$ cat config.mk
export PLATFORM = asap7
export DESIGN_NAME = game_state_ctl
export DESIGN_NICKNAME = d
export VERILOG_FILES = /design/src/rtl/game_state_ctl_pkg.sv /design/src/rtl/game_state_ctl_btn_sync_edge.sv /design/src/rtl/game_state_ctl.sv
export SDC_FILE = /design/constraint.sdc
export NUM_CORES = 1
export LEC_CHECK = 0
export ABC_AREA = 1
export BUFFER_PORTS_ARGS = -buffer_cell BUFx2_ASAP7_75t_R
export CAP_MARGIN = 20
export CORE_AREA = 2.5 2.5 9.2 9.4
export CORNER = TC
export DETAILED_ROUTE_END_ITERATION = 10
export DIE_AREA = 0 0 11.7 11.9
export GPL_ROUTABILITY_DRIVEN = 0
export PLACE_DENSITY_LB_ADDON = 0.25
export RECOVER_POWER = 100
export SETUP_SLACK_MARGIN = 5.0
export SLEW_MARGIN = 40
export SYNTH_ARGS = -nofsm -noshare
export SYNTH_HDL_FRONTEND = slang
export SYNTH_SLANG_ARGS = --single-unit
$ cat constraint.sdc
# times in ps, capacitances in fF
create_clock -name pclk -period 350 [get_ports pclk]
set_input_delay 52.5 -clock pclk [delete_from_list [all_inputs] [get_ports pclk]]
set_output_delay 52.5 -clock pclk [all_outputs]
set_load 2 [all_outputs]
$ cat src/rtl/game_state_ctl_pkg.sv
// Shared encodings for the game-flow sequencer: FSM states and frame counter width.
package game_state_ctl_pkg;

    localparam int unsigned StateW    = 3;
    localparam int unsigned FrameCntW = 8;

    typedef enum logic [StateW-1:0] {
        StIdle    = 3'd0,
        StPlay    = 3'd1,
        StFreeze  = 3'd2,
        StOver    = 3'd3,
        StRestart = 3'd4
    } state_e;

    // Snake/score logic is held in reset whenever no game is on the board.
    function automatic logic holds_snake_rst(state_e st);
        return (st == StIdle) || (st == StRestart);
    endfunction

endpackage

$ cat src/rtl/game_state_ctl_btn_sync_edge.sv
// Two-flop synchronizer for an asynchronous button plus a registered one-cycle rising-edge pulse.
module game_state_ctl_btn_sync_edge (
    input  logic clk_i,
    input  logic rst_i,
    input  logic d_i,
    output logic pulse_o
);

    logic sync1_q, sync2_q, prev_q, pulse_q;

    always_ff @(posedge clk_i or posedge rst_i) begin
        if (rst_i) begin
            sync1_q <= 1'b0;
            sync2_q <= 1'b0;
            prev_q  <= 1'b0;
            pulse_q <= 1'b0;
        end else begin
            sync1_q <= d_i;
            sync2_q <= sync1_q;
            prev_q  <= sync2_q;
            pulse_q <= sync2_q & ~prev_q;
        end
    end

    assign pulse_o = pulse_q;

endmodule

$ cat src/rtl/game_state_ctl.sv
// Game-flow sequencer: IDLE/PLAY/FREEZE/OVER/RESTART with frame-aligned GAME OVER banner.
// Define GAME_OVER_BLINK_EN to make the banner blink while in OVER.
module game_state_ctl #(
    parameter int unsigned FREEZE_FRAMES = 60,
    parameter int unsigned HOLD_FRAMES   = 120,
    parameter int unsigned BLINK_FRAMES  = 30
) (
    input  logic       pclk,
    input  logic       rst,
    input  logic       vblnk_in,
    input  logic       collision,
    input  logic       btn_start,
    output logic       game_over,
    output logic       run,
    output logic       snake_rst,
    output logic [2:0] state
);
    import game_state_ctl_pkg::*;

    localparam logic [FrameCntW-1:0] CntOne     = 1;
    localparam logic [FrameCntW-1:0] FreezeLast = FrameCntW'(FREEZE_FRAMES - 1);
    localparam logic [FrameCntW-1:0] HoldCnt    = FrameCntW'(HOLD_FRAMES);

    state_e                 state_q, state_d;
    logic [FrameCntW-1:0]   frame_cnt_q, frame_cnt_d;
    logic                   game_over_q, game_over_d;
    logic                   run_q, snake_rst_q;
    logic                   vblnk_q;
    logic                   frame_tick, btn_press;

    assign frame_tick = vblnk_in & ~vblnk_q;

    game_state_ctl_btn_sync_edge u_btn_sync (
        .clk_i   (pclk),
        .rst_i   (rst),
        .d_i     (btn_start),
        .pulse_o (btn_press)
    );

    always_comb begin
        state_d     = state_q;
        frame_cnt_d = frame_cnt_q;
        case (state_q)
            StIdle: begin
                if (btn_press) state_d = StRestart;
            end
            StRestart: begin
                if (frame_tick) begin
                    state_d     = StPlay;
                    frame_cnt_d = '0;
                end
            end
            StPlay: begin
                if (collision) begin
                    state_d     = StFreeze;
                    frame_cnt_d = '0;
                end
            end
            StFreeze: begin
                if (frame_tick) begin
                    if (frame_cnt_q == FreezeLast) begin
                        state_d     = StOver;
                        frame_cnt_d = '0;
                    end else begin
                        frame_cnt_d = frame_cnt_q + CntOne;
                    end
                end
            end
            StOver: begin
                // The press is judged against the count before this cycle's tick.
                if (btn_press && frame_cnt_q == HoldCnt) state_d = StRestart;
                if (frame_tick && frame_cnt_q != HoldCnt) frame_cnt_d = frame_cnt_q + CntOne;
            end
            default: state_d = StIdle;
        endcase
    end

`ifdef GAME_OVER_BLINK_EN
    localparam logic [FrameCntW-1:0] BlinkLast = FrameCntW'(BLINK_FRAMES - 1);

    logic [FrameCntW-1:0] blink_cnt_q, blink_cnt_d;

    always_comb begin
        game_over_d = game_over_q;
        blink_cnt_d = blink_cnt_q;
        if (frame_tick) begin
            if (state_d != StOver) begin
                game_over_d = 1'b0;
                blink_cnt_d = '0;
            end else if (state_q != StOver) begin
                game_over_d = 1'b1;
                blink_cnt_d = '0;
            end else if (blink_cnt_q == BlinkLast) begin
                game_over_d = ~game_over_q;
                blink_cnt_d = '0;
            end else begin
                blink_cnt_d = blink_cnt_q + CntOne;
            end
        end
    end

    always_ff @(posedge pclk or posedge rst) begin
        if (rst) blink_cnt_q <= '0;
        else     blink_cnt_q <= blink_cnt_d;
    end
`else
    always_comb begin
        game_over_d = game_over_q;
        if (frame_tick) game_over_d = (state_d == StOver);
    end
`endif

    always_ff @(posedge pclk or posedge rst) begin
        if (rst) begin
            state_q     <= StIdle;
            frame_cnt_q <= '0;
            game_over_q <= 1'b0;
            run_q       <= 1'b0;
            snake_rst_q <= 1'b1;
            vblnk_q     <= 1'b0;
        end else begin
            state_q     <= state_d;
            frame_cnt_q <= frame_cnt_d;
            game_over_q <= game_over_d;
            run_q       <= (state_d == StPlay);
            snake_rst_q <= holds_snake_rst(state_d);
            vblnk_q     <= vblnk_in;
        end
    end

    assign game_over = game_over_q;
    assign run       = run_q;
    assign snake_rst = snake_rst_q;
    assign state     = state_q;

endmodule
After elaboration in Yosys (flattened, before gate mapping)

Cells that the tools add are included.

Reduce and logical (&&, ||, !) cells: 7
Bitwise logic cells: 4
Equal/unequal tests: 14
Add/subtract/negate cells: 1
Multiplexer cells: 13

Operators by type and width:

| cell                                                                     | count |
|---|---|
| 8-bit two-way mux                                                        | 5 |
| 8-bit one-hot mux with 4 select lines                                    | 1 |
| 3-bit two-way mux                                                        | 6 |
| 3-bit one-hot mux with 5 select lines                                    | 1 |
| 3-bit by 2-bit equality test with 1-bit output (second input constant)   | 3 |
| 8-bit by 1-bit adder with 8-bit output (second input constant)           | 1 |
| 8-bit by 6-bit equality test with 1-bit output (second input constant)   | 1 |
| 8-bit by 7-bit equality test with 1-bit output (second input constant)   | 1 |
| 2-bit inequality test (second input constant)                            | 4 |
| 8-bit by 7-bit inequality test with 1-bit output (second input constant) | 1 |
| 3-bit by 1-bit equality test with 1-bit output (second input constant)   | 2 |
| 3-bit equality test (second input constant)                              | 2 |
| 3-bit logical NOT                                                        | 2 |
| 5-bit AND reduction                                                      | 1 |
| 4-bit nonzero test                                                       | 1 |
| 1-bit AND                                                                | 2 |
| 1-bit logical AND                                                        | 2 |
| 1-bit inverter                                                           | 2 |
| 1-bit logical OR                                                         | 1 |

Register bits after elaboration: 19
Output and inout bits: 6
Bits of input ports: 5

Longest topological paths before layout

Gate-level depths: netlist (run 1).

Word-level depth: 6
Gate-level depth with buffers: 8
Mapped depth without buffers: 8

Modules after synthesis

Synthesis (run 1) repeated with hierarchy kept, for this count alone.

Cell total of the unflattened synthesis: 128
Area total of the unflattened synthesis: 17.686 sq um

By module, submodules not included:

| module                       | instances | area an instance (sq um) | cells each | seq. area each (sq um) |
|---|---|---|---|---|
| game_state_ctl               | 1         | 15.732                   | 117        | 5.686 |
| game_state_ctl_btn_sync_edge | 1         | 1.954                    | 11         | 1.516 |

Worst setup path before layout (run 1)

Ideal clock, no wire load.

Path type: register to register
From: register state_q[2] (netlist: state[2])
To: register frame_cnt_q[0]
Data arrival time: 256.1 ps
Slack: 85.6 ps
Data required time: 341.7 ps
Clock period less this slack: 264.4 ps
Stages on the path, launching flop included: 8
Cells stage by stage: DFFASRHQNx1 > INVx6 > NOR2x2 > AO21x1 > OAI21x1 > INVx3 > NAND2x2 > OAI21x1

Word-level cells in the longest chain between the ends: 3
Elaborated cells between the ends (all ways): 11
Those cells by class: eq/ne: 8; mux: 1; reduce/logical: 2

RTL lines:

| element                                                                             | line                  | RTL |
|---|---|---|
| start: declaration                                                                  | game_state_ctl.sv:24  | `state_e state_q, state_d;` |
| start signal: assignment                                                            | game_state_ctl.sv:115 | `state_q <= StIdle;` |
| start signal: assignment                                                            | game_state_ctl.sv:122 | `state_q <= state_d;` |
| 3-bit by 2-bit equality test with 1-bit output (tied with other cells)              | game_state_ctl.sv:43  | `case (state_q)` |
| 4-bit nonzero test (no source line) / 2-bit inequality test (equally long branches) | --                    |  |
| 5-bit AND reduction (no source line)                                                | --                    |  |
| end signal: assignment                                                              | game_state_ctl.sv:123 | `frame_cnt_q <= frame_cnt_d;` |
| end: declaration                                                                    | game_state_ctl.sv:25  | `logic [FrameCntW-1:0] frame_cnt_q, frame_cnt_d;` |

Several ways; a longest one is shown, not always the timed one.
A chain may end at the register's enable or synchronous reset.

Final worst setup path (run 1)

Same ends and word-level chain as after synthesis.

==> results.py, run 1 <==
metrics = {
    "synthesis": {
        "yosys.area.top_type": "DFFASRHQNx1",
        "synth_warnings": 1,
        "ys_ff_latch": 19,
        "synth_area_leaders": "DFFASRHQNx1 (42%), OAI21x1 (15%), NAND2x1 (7.1%)",
        "netlist.area_leader.share": 0.417,
        "yosysSeqAreaShare": 0.417,
        "synth_area_um2": 17.3,
        "yosys_most_used_dff": "DFFASRHQNx1",
        "synthTopCellsByCount": "OAI21x1 (22), INVx1 (20), DFFASRHQNx1 (19), NAND2x1 (14)",
        "synth_most_common_cell": "OAI21x1",
        "netlist_instances": 125,
        "async_reset_ff_frac": 1.00,
        "syn_avg_cell_area_um2": 0.138,
        "synth.distinct_cells": 24,
    },
    "timing": {
        "drv_slew": 0,
        "worst_slew_pin_slew_ps": 164,
        "min_period_ps": 305,
        "max_freq_ghz": 3.28,
        "relSlewSlack": 0.487,
        "setup_viol": 0,
        "hold_viol": 0,
        "fin_crit_sh": 0.871,
        "fin_tns_setup_ps": 0,
        "skew_ps": 4.00,
        "fin_hold_ws_ps": 16.3,
        "rsz0062_at_grt": "no",
    },
    "die": {
        "placement_rows": 24,
        "ioPinCount": 11,
        "die_x_um": 11.7,
        "die_area_um2": 139,
        "initial_core_util": 0.401,
        "placeableCoreArea_um2": 43.0,
        "die_y_um": 11.9,
    },
    "detailed_routing": {
        "drt-pass1-iter-count": 2,
        "antenna_left": 0,
        "wl_per_cell_um": 1.37,
        "drc": 0,
        "drt-total-wl_um": 283,
        "avgViaCountPerCell": 5.38,
        "vias": 1109,
        "drt-initial-drc-count": 22,
    },
    "outcome": {
        "outcome": "complete, no violations",
    },
    "power": {
        "ir_worst_vdd_uv": 2690,
        "p_leak_nw": 14.1,
        "cellPowerDensity_nw_per_um2": 10800,
    },
    "global_route": {
        "gr-total-overflow": 0,
        "grt_pass1_wl_um": 479,
        "gr-usage-all-layers": 0.0260,
        "grt_max_degree": 20,
        "grt_pass1_vias": 1046,
    },
    "cts": {
        "htree_levels": 1,
        "cts.path.max_buffers": 2,
        "cts_sinks": 19,
        "clock_latency_ps": 47,
        "cts-hold-fix-buffers": 1,
        "cts-root-buf": "BUFx2",
        "ctsResizeCount": 0,
        "cts_buffers": 3,
        "cts_tree": "built",
        "clk_pin_slew_ps": 35,
        "post-cts-setup-buffer-count": 0,
    },
    "setup_path": {
        "max_stage_delay_ps": 91,
        "cpMostUsedCell": "OAI21x1",
        "cp.required_ps": 391,
        "critPathLaunchType": "flop",
        "path_class": "reg -> reg",
        "critPathCaptureType": "flop",
        "critPathSlowestCell": "DFFASRHQNx1",
        "critPathMaxFanout": 9,
        "path_cells": "INVx6, NOR2x2, AO21x1, OAI21x1, INVx3, NAND2x1, OAI21x1",
        "crit_arrival_ps": 346,
    },
    "placed_design": {
        "place_inst": 200,
        "dpl-instance-area_um2": 20.1,
        "numPortBuffers": 10,
        "hpwl_um": 232,
    },
    "layout": {
        "fin_cells": 206,
        "num_antenna_cells": 0,
        "final_nets": 164,
        "fin_util": 0.478,
        "syn_to_final_growth_pct": 19.3,
        "drive_gt1_frac": 0.234,
        "stdcell_area_um2": 20.6,
    },
    "run": {
        "drv_cap": 0,
    },
    "hold_path": {
        "hold_class": "in -> reg",
    },
}
## final timing paths
kind                       cells after the start          startpoint  slack (ps)            endpoint
max                                            7            state[2]          45      frame_cnt_q[0]
min                                            2           btn_start          16  u_btn_sync.sync1_q
max reg2reg                                    7            state[2]          45      frame_cnt_q[0]
min reg2reg                                    1  u_btn_sync.sync1_q          47  u_btn_sync.sync2_q
max in group asynchronous                      2                 rst         240           snake_rst
min in group asynchronous                      2                 rst          40             vblnk_q
## stage by stage
stage / power (mW) / worst slack [ps]
floorplan: 0.167 / 85.6
global placement: 0.183 / 69.4
detailed placement: 0.185 / 65.7
CTS: 0.225 / 61.7
global route: 0.231 / 34.4
finish: 0.222 / 45.3
## cells in the final DEF (no fill, tap or decap), types with 5 or more instances in the layout
master | synthesis | final
NOR2x1 | 6 | 6
XOR2x2 | 5 | 5
INVx1 | 20 | 21
DFFASRHQNx1 | 19 | 19
AO21x1 | 6 | 6
TIEHIx1 | 1 | 19
NAND2x1 | 14 | 15
OAI21x1 | 22 | 22
AND2x2 | 5 | 5
BUFx2 | 0 | 15
## layer usage
layer | vias up | track usage | routed length [um]
M4 | 7 | 0.00834 | 16
M6 | 0 | 0 | 0
M2 | 631 | 0.0579 | 124
M3 | 33 | 0.0508 | 133
M1 | 438 | - | -
M5 | 0 | 0.00866 | 9
M7 | - | 0 | 0
## area by class of cell
cell class | count | area (um2)
tap | 48 | 1.40
inverter | 27 | 1.37
clock buffer | 4 | 0.423
tie | 19 | 0.831
fill | 211 | 22.5
multi-input combinational | 77 | 8.49
timing repair buffer | 12 | 0.875
sequential | 19 | 7.20
## logic make-up after synthesis
family,synth area share
simple gates,0.241
compound gates,0.208
buf+inv,0.0853
flops,0.417
xor+xnor,0.0465
other cells,0.00253
## flip-flops by register name, summed over array words and instances (netlist names)
signal and flops:
vblnk_q 1, state 3, game_over 1, u_btn_sync.sync1_q 1
snake_rst 1, frame_cnt_q 8, run 1, u_btn_sync.pulse_o 1
u_btn_sync.sync2_q 1, u_btn_sync.prev_q 1
## worst max-delay path: cells and delay by family (launching register included)
kind | cells | cell delay, ps
AOI/OAI and AO/OA | 3 | 102
buffers and inverters | 2 | 32
DFF | 1 | 91
and+or+nand+nor | 2 | 69
## power by group
part | switching, mW | total (mW) | internal, mW
sequential | 0.0133 | 0.0715 | 0.0582
clock | 0.0211 | 0.0419 | 0.0208
combinational | 0.0721 | 0.108 | 0.0363
total | 0.107 | 0.222 | 0.115
No activity file was read; power rests on OpenSTA's default activity.
==> run 2, diff against run 1 <==
CORE_AREA = 2.5 2.5 8.8 11.4   (was 2.5 2.5 9.2 9.4)
DIE_AREA = 0 0 11.3 13.9   (was 0 0 11.7 11.9)
clock period = 310 ps   (was 350 ps; I/O delays follow)
==> run 2 against run 1 <==
Against the previous run: cell area is 3.8% higher; sequential power increased by 13%; hold slack lost 6.3 ps; die area up 13%; via count grew 1.6%; register-to-register slack worse by 19 ps; maximum frequency is 7.4% higher; clock power rose by 12%; first-iteration DRC count shrank 77%; critical endpoint is now frame_cnt_q[2]; largest cell class unchanged.
==> results.py, run 2 (synthesis results as in run 1) <==
metrics = {
    "outcome": {
        "outcome": "complete, no violations",
    },
    "cts": {
        "clk_pin_slew_ps": 35,
        "cts_sinks": 19,
        "cts-root-buf": "BUFx2",
        "clock_latency_ps": 47,
        "cts_tree": "built",
        "post-cts-setup-buffer-count": 0,
        "cts_buffers": 3,
        "cts.path.max_buffers": 2,
        "htree_levels": 1,
    },
    "setup_path": {
        "critPathCaptureType": "flop",
        "r2r_end": "frame_cnt_q[2]",
        "critPathMaxFanout": 9,
        "reg2reg_depth": 7,
        "crit_arrival_ps": 328,
        "critPathLaunchType": "flop",
        "r2r-start": "state[2]",
        "cp.required_ps": 354,
        "r2r_setup_slack_ps": 26,
        "path_class": "reg -> reg",
    },
    "placed_design": {
        "numPortBuffers": 10,
        "hpwl_um": 247,
    },
    "die": {
        "ioPinCount": 11,
        "die_y_um": 13.9,
        "placement_rows": 32,
        "placeableCoreArea_um2": 53.7,
        "initial_core_util": 0.322,
        "die_area_um2": 157,
        "die_x_um": 11.3,
    },
    "detailed_routing": {
        "drt-total-wl_um": 294,
        "route.layer.m2.wl_um": 107,
        "drt-initial-drc-count": 5,
        "drc": 0,
        "vias": 1127,
        "drt-pass1-iter-count": 2,
        "antenna_left": 0,
        "wl_per_cell_um": 1.31,
        "wl_m3_um": 162,
        "dr_wl_m4_um": 13,
        "avgViaCountPerCell": 5.01,
    },
    "hold_path": {
        "hold_class": "in -> reg",
        "hold_path_depth": 2,
        "hold_end": "u_btn_sync.sync1_q",
        "hold_path.startpoint": "btn_start",
    },
    "timing": {
        "fin_crit_sh": 0.915,
        "relSlewSlack": 0.480,
        "skew_ps": 4.20,
        "hold_viol": 0,
        "rsz0062_at_grt": "no",
        "worst_slew_pin_slew_ps": 166,
        "setup_viol": 0,
        "drv_slew": 0,
        "max_freq_ghz": 3.52,
        "min_period_ps": 284,
        "fin_tns_setup_ps": 0,
    },
    "layout": {
        "syn_to_final_growth_pct": 23.7,
        "final_cell_mix": "INVx1 (22), OAI21x1 (22), DFFASRHQNx1 (19), TIEHIx1 (19), BUFx2 (15)",
        "largest_reg_flops": 8,
        "largest-register": "frame_cnt_q",
        "final_nets": 167,
        "drive_gt1_frac": 0.248,
        "num_antenna_cells": 0,
        "fillers": 264,
    },
    "power": {
        "total_power_mw": 0.253,
        "ir_worst_vdd_uv": 2690,
        "clkPwrFrac": 0.186,
        "p_leak_nw": 14.7,
        "comb_power_share": 0.493,
        "p_seq_frac": 0.320,
        "internal-power_mw": 0.131,
        "power_switching_mw": 0.121,
        "netSwitchingFraction": 0.480,
        "cellPowerDensity_nw_per_um2": 11800,
    },
    "run": {
        "drv_cap": 0,
    },
    "global_route": {
        "grt_pass1_wl_um": 498,
        "grt_max_degree": 20,
        "gr-total-overflow": 0,
        "grt_pass1_vias": 1107,
        "gr-usage-all-layers": 0.0247,
    },
}
[run 2: changes by cell type in the layout (fill, tap and decap cells not counted), sizes merged]
cell / previous run / this run
BUF: 16 / 19
[run 2: repair_timing]
action                                 4_1_cts  5_1_grt
hold buffers                                 2        0
endpoints found under the hold margin        2        0
gates resized for setup                      0        0
[run 2: metrics by stage]
step,instance area (um2),hold WS (ps),instances,utilization,setup slack [ps]
6_report,21.4,9.94,225,0.398,26.2
5_1_grt,21.4,6.60,225,0.398,14.3
4_1_cts,21.4,9.38,225,0.399,24.8
3_5_place_dp,20.8,47.9,219,0.388,30.3
3_3_place_gp,20.8,47.0,219,0.388,34.1
2_1_floorplan,18.1,36.1,143,-,45.6
[run 2: worst max-delay path: stages (launching register included)]
cell,delay (ps)
DFFASRHQNx1,91
INVx6,19
NOR2x2,24
AO21x1,32
OAI21x1,50
INVx3,17
NAND2x2,30
OAI21x1,15
[run 2: power groups by stage]
| stage | Combinational (mW) | Clock [mW] | Sequential (mW) |
|---|---|---|---|
| after global routing | 0.133 | 0.0507 | 0.0821 |
| after global placement | 0.125 | 0 | 0.0832 |
| after floorplan | 0.110 | 0 | 0.0788 |
| after detailed placement | 0.126 | 0 | 0.0832 |
| final | 0.125 | 0.0470 | 0.0809 |
| after CTS | 0.126 | 0.0484 | 0.0813 |
[run 2: how the worst max path moves through the flow]
stage                   from             end
floorplan           state[2]  frame_cnt_q[0]
global placement    state[2]  frame_cnt_q[6]
detailed placement  state[2]  frame_cnt_q[1]
CTS                 state[2]  frame_cnt_q[2]
global route        state[0]  frame_cnt_q[7]
finish              state[2]  frame_cnt_q[2]
[run 2: metal layers]
metal | vias up | GRT usage | share of wire
M3 | 38 | 0.0542 | 0.55
M7 | - | 0 | 0
M6 | 0 | 0 | 0
M1 | 444 | - | -
M4 | 12 | 0.00808 | 0.044
M5 | 0 | 0.00953 | 0.037
M2 | 633 | 0.0473 | 0.36
[run 2: area by class of cell]
type | instances | area [um2] | share of cell area
Tie cell | 19 | 0.831 | 0.0389
Timing Repair Buffer | 15 | 1.14 | 0.0532
Tap cell | 64 | 1.87 | 0.0874
Sequential cell | 19 | 7.20 | 0.337
Multi-Input combinational cell | 77 | 8.54 | 0.400
Clock buffer | 4 | 0.423 | 0.0198
Inverter | 27 | 1.36 | 0.0635
